### config.mk
export PLATFORM = asap7
export DESIGN_NAME = mul_pow_core_flat
export DESIGN_NICKNAME = d
export VERILOG_FILES = /design/src/rtl/mul_pow_if.sv /design/src/rtl/mul_pow_core.sv /design/src/flat_wrapper.sv
export SDC_FILE = /design/constraint.sdc
export NUM_CORES = 1
export LEC_CHECK = 0
export BUFFER_PORTS_ARGS = -buffer_cell BUFx2_ASAP7_75t_R
export CAP_MARGIN = 20
export CORE_MARGIN = 0.5
export CORE_UTILIZATION = 45
export CORNER = WC
export CTS_BUF_LIST = BUFx4_ASAP7_75t_R
export DETAILED_ROUTE_END_ITERATION = 10
export MAX_ROUTING_LAYER = M5
export PLACE_DENSITY = 0.66
export SYNTH_ARGS = -nofsm -noshare
export SYNTH_HDL_FRONTEND = slang
export SYNTH_SLANG_ARGS = --single-unit
### constraint.sdc
# times in ps, capacitances in fF
create_clock -name clk -period 1885 [get_ports clk]
set_clock_uncertainty 20 [all_clocks]
set_input_delay 377 -clock clk [delete_from_list [all_inputs] [get_ports clk]]
set_output_delay 377 -clock clk [all_outputs]
set_load 2 [all_outputs]
### src/rtl/mul_pow_if.sv
// mul_pow_if: operand/result bundle for the multiply/power engine.
// Uses the same in_valid/out_valid pulse handshake as the divide/root core.
interface mul_pow_if #(
    parameter int W1 = 10,
    parameter int W2 = 3,
    parameter int WO = 20
);
    logic          in_valid;
    logic          in_mode;
    logic [W1-1:0] in_data_1;
    logic [W2-1:0] in_data_2;
    logic          out_valid;
    logic [WO-1:0] out_data;
    logic          out_sat;

    modport master (
        output in_valid, in_mode, in_data_1, in_data_2,
        input  out_valid, out_data, out_sat
    );

    modport slave (
        input  in_valid, in_mode, in_data_1, in_data_2,
        output out_valid, out_data, out_sat
    );
endinterface

### src/rtl/mul_pow_core.sv
// mul_pow_core: iterative shift-add multiply and saturating power.
// Single-issue; rebuilds dividend/radicand from a div/root operand pair.
module mul_pow_core #(
    parameter int W1 = 10,
    parameter int W2 = 3,
    parameter int WO = 20
) (
    input  logic     clk,
    input  logic     rst_n,
    mul_pow_if.slave bus
);
    localparam int WP = W1 + WO;
    localparam logic [W2-1:0] MUL_K = W2[W2-1:0];

    typedef enum logic [1:0] {IDLE, CALC, DONE} state_t;

    state_t        state_q;
    logic          mode_q;
    logic          sat_q;
    logic [W2-1:0] b_q;
    logic [W2-1:0] cnt_q;
    logic [WO-1:0] m_q;
    logic [WO-1:0] acc_q;
    logic          out_valid_q;
    logic [WO-1:0] out_data_q;
    logic          out_sat_q;

    logic [WP-1:0] prod;
    logic          ovf;
    logic [WO-1:0] nxt_acc;
    logic          nxt_sat;

    // One step: shift-add for multiply, full-width product for power.
    always_comb begin
        prod    = WP'(acc_q) * WP'(m_q);
        ovf     = sat_q || (|prod[WP-1:WO]);
        nxt_acc = acc_q;
        nxt_sat = 1'b0;
        if (mode_q) begin
            nxt_sat = ovf;
            nxt_acc = ovf ? '1 : prod[WO-1:0];
        end else if (b_q[0]) begin
            nxt_acc = acc_q + m_q;
        end
    end

    always_ff @(posedge clk or negedge rst_n) begin
        if (!rst_n) begin
            state_q     <= IDLE;
            mode_q      <= 1'b0;
            sat_q       <= 1'b0;
            b_q         <= '0;
            cnt_q       <= '0;
            m_q         <= '0;
            acc_q       <= '0;
            out_valid_q <= 1'b0;
            out_data_q  <= '0;
            out_sat_q   <= 1'b0;
        end else begin
            unique case (state_q)
                IDLE: begin
                    if (bus.in_valid) begin
                        m_q    <= WO'(bus.in_data_1);
                        b_q    <= bus.in_data_2;
                        mode_q <= bus.in_mode;
                        sat_q  <= 1'b0;
                        if (!bus.in_mode) begin
                            acc_q   <= '0;
                            cnt_q   <= MUL_K;
                            state_q <= CALC;
                        end else if (bus.in_data_2 == '0) begin
                            // x**0 = 1, including 0**0
                            acc_q       <= WO'(1);
                            cnt_q       <= '0;
                            state_q     <= DONE;
                            out_valid_q <= 1'b1;
                            out_data_q  <= WO'(1);
                            out_sat_q   <= 1'b0;
                        end else begin
                            acc_q   <= WO'(1);
                            cnt_q   <= bus.in_data_2;
                            state_q <= CALC;
                        end
                    end
                end
                CALC: begin
                    acc_q <= nxt_acc;
                    sat_q <= nxt_sat;
                    cnt_q <= cnt_q - 1'b1;
                    if (!mode_q) begin
                        m_q <= m_q << 1;
                        b_q <= b_q >> 1;
                    end
                    if (cnt_q == W2'(1)) begin
                        state_q     <= DONE;
                        out_valid_q <= 1'b1;
                        out_data_q  <= nxt_acc;
                        out_sat_q   <= nxt_sat;
                    end
                end
                DONE: begin
                    state_q     <= IDLE;
                    out_valid_q <= 1'b0;
                    out_data_q  <= '0;
                    out_sat_q   <= 1'b0;
                end
                default: state_q <= IDLE;
            endcase
        end
    end

    assign bus.out_valid = out_valid_q;
    assign bus.out_data  = out_data_q;
    assign bus.out_sat   = out_sat_q;
endmodule
### src/flat_wrapper.sv
// flat-port wrapper written by rule: the top's interface ports become plain ports
module mul_pow_core_flat 
#(
    parameter int W1 = 10,
    parameter int W2 = 3,
    parameter int WO = 20
)
  (clk, rst_n, bus_in_valid, bus_in_mode, bus_in_data_1, bus_in_data_2, bus_out_valid, bus_out_data, bus_out_sat);
  mul_pow_if #(.W1(W1), .W2(W2), .WO(WO)) bus_i ();
  input  logic clk;
  input  logic rst_n;
  input wire logic [$bits(bus_i.in_valid)-1:0] bus_in_valid;
  input wire logic [$bits(bus_i.in_mode)-1:0] bus_in_mode;
  input wire logic [$bits(bus_i.in_data_1)-1:0] bus_in_data_1;
  input wire logic [$bits(bus_i.in_data_2)-1:0] bus_in_data_2;
  output wire logic [$bits(bus_i.out_valid)-1:0] bus_out_valid;
  output wire logic [$bits(bus_i.out_data)-1:0] bus_out_data;
  output wire logic [$bits(bus_i.out_sat)-1:0] bus_out_sat;
  assign bus_i.in_valid = bus_in_valid;
  assign bus_i.in_mode = bus_in_mode;
  assign bus_i.in_data_1 = bus_in_data_1;
  assign bus_i.in_data_2 = bus_in_data_2;
  assign bus_out_valid = bus_i.out_valid;
  assign bus_out_data = bus_i.out_data;
  assign bus_out_sat = bus_i.out_sat;
  mul_pow_core #(.W1(W1), .W2(W2), .WO(WO)) u_core (.clk(clk), .rst_n(rst_n), .bus(bus_i));
endmodule
==> results.py, run 1 <==
metrics = {
    "worst_setup_path": {
        "critPathMaxFanout": 26,
        "r2r-end": "u_core.bus.out_data[0]",
        "path_class": "flip-flop to flip-flop",
        "cp_data_required_time_ps": 1959,
        "cp_slowest_cell": "DFFASRHQNx1",
        "crit-reg2reg-launch": "u_core.acc_q[10]",
        "critPathCaptureType": "flip-flop",
        "critPathMaxStageDelay_ps": 171,
        "worstPathArrival_ps": 1874,
        "reg2reg_depth": 27,
        "r2r_slack_ps": 85,
        "cp_common_cell": "FAx1",
        "critPathLaunchType": "flip-flop",
    },
    "sta": {
        "rsz0062_at_grt": "no",
        "worstMarginPinSlew_ps": 275.4,
        "max_freq_mhz": 555.6,
        "min_period_ps": 1800,
        "setup_viol": 0,
        "slew_violations": 0,
        "slew_headroom_pct": 13.94,
        "finalSetupTns_ps": 0,
        "finalCritPeriodShare_pct": 95.49,
        "final_hold_viol_count": 0,
    },
    "floorplanning": {
        "rows": 84,
        "core_area_sq_um": 519.3,
        "die-width_um": 23.96,
        "ios": 39,
        "die_h_um": 23.96,
        "start_util_pct": 45.69,
        "dieArea_sq_um": 574.1,
    },
    "synth": {
        "ys_types": 43,
        "netlist_instances": 2092,
        "synth_warnings": 1,
        "synthesis.area_sq_um": 237.2,
        "ys_seq_area_share_pct": 11.50,
        "syn_avg_cell_area_sq_um": 0.1134,
        "ys_ff_latch": 72,
    },
    "global_route": {
        "grtUsagem2_pct": 27.47,
        "grt_busiest_layer": "M2",
        "grt_max_degree": 44,
        "grt_use_total_pct": 15.01,
        "grt_use_m4_pct": 2.489,
        "grt_pass1_wl_um": 8530,
        "grt_pass1_vias": 16160,
        "gr-total-overflow": 0,
        "groute.layer.m3.usage_pct": 24.59,
    },
    "drt": {
        "avgRoutedWirePerCell_um": 2.309,
        "postRouteAntennaNets": 0,
        "avgViaCountPerCell": 7.112,
        "drtPass1Iterations": 5,
        "vias": 16480,
        "wirelength_um": 5350,
        "drc": 0,
        "drtIter0Drc": 329,
    },
    "min_path": {
        "whs_path_depth": 1,
        "hold_path_startpoint": "u_core.b_q[1]",
        "hold_path.class": "flip-flop to flip-flop",
        "min_to": "u_core.b_q[1]",
    },
    "clock_network": {
        "cts-root-buf": "BUFx4",
        "numCtsBuffers": 9,
        "clk_latency_ps": 101,
        "cts_tree": "done",
        "ctsHoldBuffers": 0,
        "cts.path.max_buffers": 2,
        "htree_levels": 3,
        "clk_pin_slew_ps": 41,
        "cts_setup_buffers": 0,
        "postCtsResizedCells": 0,
        "cts_sinks": 72,
    },
    "placement": {
        "io_buffer_count": 38,
        "gp_congestion": 0.6856,
        "hpwl_um": 4350,
    },
    "layout": {
        "drive_above_1_share_pct": 28.48,
        "num-nets-final": 2423,
        "area_growth_pct": 3.269,
        "diodes": 0,
    },
    "job": {
        "drv_cap": 0,
    },
    "outcome": {
        "status": "finished, final reports clean",
    },
}
[flip-flops by register name, summed over array words and instances, names as in the netlist]
signal,cells
u_core.b_q,3
u_core.bus.out_data,20
u_core.m_q,20
u_core.bus.out_sat,1
u_core.state_q,2
u_core.sat_q,1
u_core.mode_q,1
u_core.bus.out_valid,1
u_core.cnt_q,3
u_core.acc_q,20
[critical path: cells and delay by family (launching register included)]
kind            cells  cell delay (ps)
simple gates        6              354
compound gates      5              240
fa+ha+maj           7              560
xor+xnor            2              140
flops               1              171
buf+inv             7              293
[cell usage after synthesis, drive strengths merged]
cell / instances / share of area (%)
AND5: 1 / 0.12
AO21: 49 / 1.8
OA33: 4 / 0.25
AO22: 6 / 0.33
AOI211: 3 / 0.22
OA211: 46 / 2.3
OA21: 34 / 1.5
BUF: 138 / 4.4
OA221: 2 / 0.20
XNOR2: 130 / 8.8
OA31: 13 / 1.2
FA: 262 / 23
TIEHI: 1 / 0.018
OR3: 26 / 0.96
OAI21: 19 / 0.93
AO211: 3 / 0.29
AO221: 4 / 0.25
OR4: 9 / 0.39
DFFASRHQN: 72 / 12
OA22: 7 / 0.43
AND3: 28 / 1.0
AND4: 3 / 0.13
MAJ: 57 / 3.2
INV: 499 / 9.2
AOI221: 2 / 0.17
NAND2: 54 / 2.0
NAND3: 1 / 0.068
NOR2: 350 / 13
OR5: 2 / 0.098
AO32: 5 / 0.25
AOI22: 11 / 0.68
XOR2: 57 / 3.9
OR2: 79 / 2.9
OAI22: 10 / 0.61
OA222: 2 / 0.15
AOI21: 45 / 2.2
NOR3: 3 / 0.20
AND2: 55 / 2.0
[worst max-delay path by stage]
stage                     start                 endpoint  slack (ps)  cells past startpoint
5_1_grt        u_core.acc_q[10]  u_core.bus.out_data[15]          22                     26
2_1_floorplan   u_core.acc_q[9]          u_core.acc_q[1]         247                     31
3_3_place_gp   u_core.acc_q[10]  u_core.bus.out_data[15]         135                     27
4_1_cts        u_core.acc_q[10]   u_core.bus.out_data[0]         107                     26
6_report       u_core.acc_q[10]   u_core.bus.out_data[0]          85                     27
3_5_place_dp   u_core.acc_q[10]   u_core.bus.out_data[0]         119                     26
[through the flow]
stage | cells | hold slack [ps] | area, sq um | setup slack, ps | utilization (%)
4_1_cts | 2317 | 63.41 | 245.0 | 107.3 | 47.18
3_3_place_gp | 2301 | 62.56 | 243.3 | 134.8 | 46.84
6_report | 2317 | 63.15 | 245.0 | 85.04 | 47.18
2_1_floorplan | 2163 | 59.15 | 240.4 | 246.6 | -
3_5_place_dp | 2301 | 64.04 | 243.3 | 119.0 | 46.84
5_1_grt | 2317 | 65.48 | 245.0 | 21.96 | 47.18
[placed cells by master, fill, tap and decap left out, types with 11 or more instances in the layout]
cell / count
AND2x2: 55
TIEHIx1: 72
FAx1: 262
NAND2x1: 54
OA31x2: 13
OA211x2: 46
BUFx2: 97
OR3x1: 26
AND3x1: 28
OAI21x1: 19
XOR2x2: 57
DFFASRHQNx1: 72
MAJx2: 57
OR2x2: 79
OA21x2: 34
NOR2x1: 349
AOI22x1: 11
XNOR2x2: 127
AOI21x1: 45
AO21x1: 49
INVx1: 499
[cells by family after synthesis]
logic type | Yosys count | share of synthesized area (%)
other | 1 | 0.01844
AO/OA/AOI/OAI | 265 | 13.70
adder cells (fa/ha/maj) | 319 | 25.69
XOR/XNOR | 187 | 12.66
flip-flops | 72 | 11.50
buffers and inverters | 637 | 13.56
AND/OR/NAND/NOR | 611 | 22.86
[routing by layer]
metal / vias to the layer above / routed length [um]
M6: 0 / 0
M5: 0 / 63
M1: 5703 / -
M3: 1055 / 2770
M4: 67 / 609
M2: 9653 / 1907
M7: - / 0
[area by class of cell]
type                    instances  area [sq um]
flip-flops and latches         72         27.29
fillers                      2687         274.3
well taps                     168         4.899
multi-input cells            1382         177.7
clock buffers                  10         1.021
tie cells                      72         3.149
inverters                     499         21.83
clock inverters                 6        0.7290
repair buffers                108         8.354
Power of run 1 is left out: the tool's default activity adds up to more than one toggle a clock period on the data nets, which glitch-free logic cannot reach.
==> run 2: changes to the inputs <==
--- a/config.mk
+++ b/config.mk
@@ -5,9 +5,9 @@
 export SDC_FILE = /design/constraint.sdc
 export NUM_CORES = 1
 export LEC_CHECK = 0
+export ABC_AREA = 1
 export BUFFER_PORTS_ARGS = -buffer_cell BUFx2_ASAP7_75t_R
 export CAP_MARGIN = 20
-export CORE_MARGIN = 0.5
 export CORE_UTILIZATION = 45
 export CORNER = WC
 export CTS_BUF_LIST = BUFx4_ASAP7_75t_R
==> run 2 against run 1 <==
Design area is 0.69% lower; global-route usage is 1.2 points lower; critical endpoint is now u_core.bus.out_data[11]; via count is 0.81% higher; non-clock buffer count is 23 lower; largest cell class unchanged; core utilization is 0.21 points lower; sequential share of layout area is 0.077 points higher.
==> results.py, run 2 <==
metrics = {
    "sta": {
        "finalSetupTns_ps": 0,
        "min_period_ps": 1716,
        "finalCritPeriodShare_pct": 91.01,
        "max_freq_mhz": 582.9,
        "rsz0062_at_grt": "no",
        "slew_headroom_pct": 15.38,
        "final_hold_viol_count": 0,
        "setup_viol": 0,
        "slew_violations": 0,
        "worstMarginPinSlew_ps": 270.8,
    },
    "synth": {
        "synth_top_area_cell": "FAx1",
        "synth_warnings": 1,
        "ys_types": 38,
        "synthFlopType": "DFFASRHQNx1",
        "syn_avg_cell_area_sq_um": 0.1084,
        "synthTopCellsByArea": "FAx1, NOR2x1, DFFASRHQNx1",
        "ys_ff_latch": 72,
        "ys_seq_area_share_pct": 11.56,
        "netlist_instances": 2178,
        "synth_common_cells": "INVx1, NOR2x1, FAx1",
        "synthesis.area_sq_um": 236.1,
        "synth_top_area_share_pct": 22.65,
        "synth.most_common_cell": "INVx1",
        "synthArstFlopShare_pct": 100.0,
    },
    "min_path": {
        "hold_path_startpoint": "u_core.cnt_q[2]",
        "min_to": "u_core.cnt_q[2]",
        "hold_path.class": "flip-flop to flip-flop",
        "whs_path_depth": 1,
    },
    "layout": {
        "diodes": 0,
        "num-nets-final": 2509,
        "mostFrequentLayoutCell": "INVx1",
        "multi_input_area_sq_um": 175.0,
        "regArea_sq_um": 27.29,
        "fin_util_pct": 46.97,
        "drive_above_1_share_pct": 20.45,
        "fill_cells": 2755,
        "area_growth_pct": 3.057,
        "final_cell_mix": "INVx1, NOR2x1, FAx1",
    },
    "worst_setup_path": {
        "r2r-end": "u_core.bus.out_data[11]",
        "worstPathArrival_ps": 1751,
        "crit-reg2reg-launch": "u_core.acc_q[17]",
        "critPathLaunchType": "flip-flop",
        "cp_data_required_time_ps": 1920,
        "path_class": "flip-flop to flip-flop",
        "reg2reg_depth": 29,
        "cp_slowest_cell": "DFFASRHQNx1",
        "critPathMaxStageDelay_ps": 199,
        "critPathMaxFanout": 13,
        "critPathCaptureType": "flip-flop",
        "r2r_slack_ps": 169,
    },
    "outcome": {
        "status": "finished, final reports clean",
    },
    "global_route": {
        "grt_max_degree": 45,
        "grt_pass1_wl_um": 8420,
        "grt_pass1_vias": 15920,
        "grt_use_total_pct": 13.83,
        "gr-total-overflow": 0,
    },
    "clock_network": {
        "cts-root-buf": "BUFx4",
        "numCtsBuffers": 9,
        "clk_pin_slew_ps": 37,
        "cts_tree": "done",
        "clk_latency_ps": 92,
        "postCtsResizedCells": 0,
        "htree_levels": 3,
        "cts_sinks": 72,
        "cts.path.max_buffers": 2,
        "ctsHoldBuffers": 0,
        "cts_setup_buffers": 0,
    },
    "drt": {
        "drc": 0,
        "vias": 16610,
        "postRouteAntennaNets": 0,
        "avgViaCountPerCell": 6.913,
        "drtPass1Iterations": 5,
        "wirelength_um": 5311,
        "drtIter0Drc": 349,
        "avgRoutedWirePerCell_um": 2.210,
    },
    "placement": {
        "hpwl_um": 4468,
        "gp_congestion": 0.7021,
        "io_buffer_count": 38,
    },
    "floorplanning": {
        "die_h_um": 24.91,
        "rows": 84,
        "dieArea_sq_um": 620.3,
        "ios": 39,
        "core_area_sq_um": 518.1,
        "die-width_um": 24.91,
        "start_util_pct": 45.57,
    },
    "job": {
        "drv_cap": 0,
    },
}
==> run 2: metal layers <==
| metal | vias up | track usage, % | routed length, um |
|---|---|---|---|
| M4 | 61 | 1.953 | 661 |
| M7 | - | - | 0 |
| M2 | 9607 | 25.37 | 1837 |
| M6 | 0 | - | 0 |
| M3 | 1141 | 22.97 | 2755 |
| M1 | 5803 | - | - |
| M5 | 0 | 0.9659 | 56 |
==> run 2: logic make-up after synthesis <==
group / Yosys count / synth area share (%)
flip-flops: 72 / 11.56
adder cells (fa/ha/maj): 266 / 22.87
AO/OA/AOI/OAI: 316 / 14.40
XOR/XNOR: 162 / 11.01
other: 1 / 0.01853
buffers and inverters: 688 / 14.30
AND/OR/NAND/NOR: 673 / 25.84
==> run 2: worst max path at each step <==
| stage | cells past startpoint | to | slack (ps) | start |
|---|---|---|---|---|
| 5_1_grt | 29 | u_core.bus.out_data[11] | 108 | u_core.acc_q[17] |
| 4_1_cts | 29 | u_core.bus.out_data[11] | 182 | u_core.acc_q[17] |
| 6_report | 29 | u_core.bus.out_data[11] | 169 | u_core.acc_q[17] |
| 3_5_place_dp | 29 | u_core.bus.out_data[15] | 187 | u_core.acc_q[17] |
| 3_3_place_gp | 29 | u_core.bus.out_data[15] | 212 | u_core.acc_q[17] |
| 2_1_floorplan | 34 | u_core.bus.out_data[10] | 381 | u_core.acc_q[9] |
==> run 2: layout make-up <==
| cell class | instances | share of cell area, % |
|---|---|---|
| clock buffers | 13 | 0.5453 |
| multi-input cells | 1417 | 71.92 |
| repair buffers | 85 | 2.589 |
| tie cells | 72 | 1.294 |
| well taps | 168 | 2.013 |
| flip-flops and latches | 72 | 11.22 |
| inverters | 573 | 10.33 |
| clock inverters | 3 | 0.08988 |
==> run 2: metrics by stage <==
stage	area, sq um	std cells	setup slack, ps	hold WS [ps]
3_5_place_dp	241.8	2387	186.6	62.19
2_1_floorplan	239.2	2249	380.8	59.43
3_3_place_gp	241.8	2387	211.9	63.21
6_report	243.3	2403	169.5	63.47
4_1_cts	243.3	2403	181.7	64.18
5_1_grt	243.3	2403	107.6	65.40
==> run 2: critical path: cells and delay by family, from the launching register on <==
kind | cells | cell delay, ps
adder cells (fa/ha/maj) | 6 | 513
AND/OR/NAND/NOR | 9 | 363
buffers and inverters | 7 | 297
AO/OA/AOI/OAI | 6 | 204
flip-flops | 1 | 199
XOR/XNOR | 1 | 69
Power of run 2 is left out for the same reason.
==> run 3: changes to the inputs <==
--- a/config.mk
+++ b/config.mk
@@ -8,12 +8,13 @@
 export ABC_AREA = 1
 export BUFFER_PORTS_ARGS = -buffer_cell BUFx2_ASAP7_75t_R
 export CAP_MARGIN = 20
-export CORE_UTILIZATION = 45
+export CORE_UTILIZATION = 60
 export CORNER = WC
 export CTS_BUF_LIST = BUFx4_ASAP7_75t_R
 export DETAILED_ROUTE_END_ITERATION = 10
+export GPL_TIMING_DRIVEN = 0
 export MAX_ROUTING_LAYER = M5
-export PLACE_DENSITY = 0.66
+export PLACE_DENSITY = 0.82
 export SYNTH_ARGS = -nofsm -noshare
 export SYNTH_HDL_FRONTEND = slang
 export SYNTH_SLANG_ARGS = --single-unit
==> run 3 against run 2 <==
Non-clock buffer count grew 70; maximum frequency shrank 1.1%; global-route usage grew 3.9 points; largest cell class unchanged; core utilization grew 17 points; sequential share of layout area shrank 0.23 points; first-iteration DRC count grew 17%; worst hold slack gained 1.1 ps.
==> results.py, run 3 (synthesis results as in run 2) <==
metrics = {
    "worst_setup_path": {
        "cp_data_required_time_ps": 1926,
        "reg2reg_depth": 29,
        "r2r-end": "u_core.acc_q[0]",
        "critPathCaptureType": "flip-flop",
        "crit_start": "u_core.m_q[3]",
        "critPathMaxStageDelay_ps": 160,
        "cp-endpoint": "u_core.acc_q[0]",
        "crit-reg2reg-launch": "u_core.m_q[3]",
        "path_class": "flip-flop to flip-flop",
        "critPathLaunchType": "flip-flop",
        "cp_slowest_cell": "FAx1",
        "cp_top_family": "adder cells",
        "critPathMaxFanout": 10,
        "path_depth": 29,
        "crit_buf_inv": 7,
        "r2r_slack_ps": 151,
        "worstPathArrival_ps": 1776,
    },
    "sta": {
        "final_hold_viol_count": 0,
        "setup_viol": 0,
        "slew_violations": 0,
        "finalSetupTns_ps": 0,
        "rsz0062_at_grt": "no",
        "worstMarginPinSlew_ps": 197.8,
        "max_freq_mhz": 576.6,
        "min_period_ps": 1734,
        "finalCritPeriodShare_pct": 92.00,
        "slew_headroom_pct": 38.19,
    },
    "floorplanning": {
        "die-width_um": 21.84,
        "start_util_pct": 60.61,
        "core_area_sq_um": 389.5,
        "die_h_um": 21.84,
        "dieArea_sq_um": 476.8,
        "rows": 73,
        "ios": 39,
    },
    "layout": {
        "final_cell_mix": "INVx1, NOR2x1, FAx1",
        "diodes": 0,
        "mostFrequentLayoutCell": "INVx1",
        "area_growth_pct": 5.200,
        "num-nets-final": 2579,
        "drive_above_1_share_pct": 22.82,
    },
    "clock_network": {
        "clk_pin_slew_ps": 38,
        "cts_setup_buffers": 0,
        "htree_levels": 3,
        "cts-root-buf": "BUFx4",
        "clk_latency_ps": 93,
        "cts_sinks": 72,
        "ctsHoldBuffers": 0,
        "cts.path.max_buffers": 2,
        "numCtsBuffers": 9,
        "postCtsResizedCells": 0,
        "cts_tree": "done",
    },
    "placement": {
        "hpwl_um": 4585,
        "gp_congestion": 0.7394,
        "io_buffer_count": 38,
    },
    "drt": {
        "drtPass1Iterations": 4,
        "avgViaCountPerCell": 6.934,
        "avgRoutedWirePerCell_um": 2.135,
        "postRouteAntennaNets": 0,
        "drc": 0,
        "drtIter0Drc": 410,
        "wirelength_um": 5233,
        "vias": 17000,
    },
    "job": {
        "drv_cap": 0,
    },
    "global_route": {
        "grt_pass1_wl_um": 8406,
        "grt_max_degree": 27,
        "grt_pass1_vias": 16510,
        "gr-total-overflow": 0,
        "grt_use_total_pct": 17.73,
    },
    "outcome": {
        "status": "finished, final reports clean",
    },
    "min_path": {
        "hold_path.class": "flip-flop to flip-flop",
    },
}
## run 3: worst min path at each step
stage | startpoint | end | slack (ps) | cells past startpoint
after floorplan | u_core.cnt_q[2] | u_core.cnt_q[2] | 59 | 1
after global placement | u_core.cnt_q[2] | u_core.cnt_q[2] | 63 | 1
after detailed placement | u_core.cnt_q[2] | u_core.cnt_q[2] | 63 | 1
after CTS | u_core.cnt_q[2] | u_core.cnt_q[2] | 63 | 1
after global routing | u_core.cnt_q[2] | u_core.cnt_q[2] | 67 | 1
final | u_core.cnt_q[2] | u_core.cnt_q[2] | 65 | 1
## run 3: stage by stage
step / instance area, sq um / utilization, % / hold WS [ps] / setup WS, ps / instances
2_1_floorplan: 239.2 / - / 59.43 / 380.8 / 2249
3_3_place_gp: 246.2 / 63.21 / 62.86 / 200.5 / 2433
3_5_place_dp: 246.9 / 63.38 / 63.22 / 179.3 / 2435
4_1_cts: 248.4 / 63.76 / 63.32 / 168.4 / 2451
5_1_grt: 248.4 / 63.76 / 66.91 / 108.7 / 2451
6_report: 248.4 / 63.76 / 64.54 / 150.8 / 2451
## run 3: layout make-up
cell class	instances	area (sq um)
fillers	1958	141.2
plain buffers	115	8.646
repair buffers	40	3.426
well taps	146	4.257
multi-input cells	1417	175.0
clock inverters	7	0.5686
tie cells	72	3.149
flip-flops and latches	72	27.29
clock buffers	9	0.9185
inverters	573	25.12
## run 3: routing by layer
| metal | up-vias | wire length, um | track usage [%] | share of wire (%) |
|---|---|---|---|---|
| M7 | - | 0 | - | 0 |
| M6 | 0 | 0 | - | 0 |
| M5 | 0 | 83 | 1.667 | 1.6 |
| M4 | 92 | 836 | 3.945 | 16 |
| M3 | 1344 | 2806 | 30.32 | 54 |
| M2 | 9615 | 1506 | 29.84 | 29 |
| M1 | 5945 | - | - | - |
Power of run 3 is left out for the same reason.
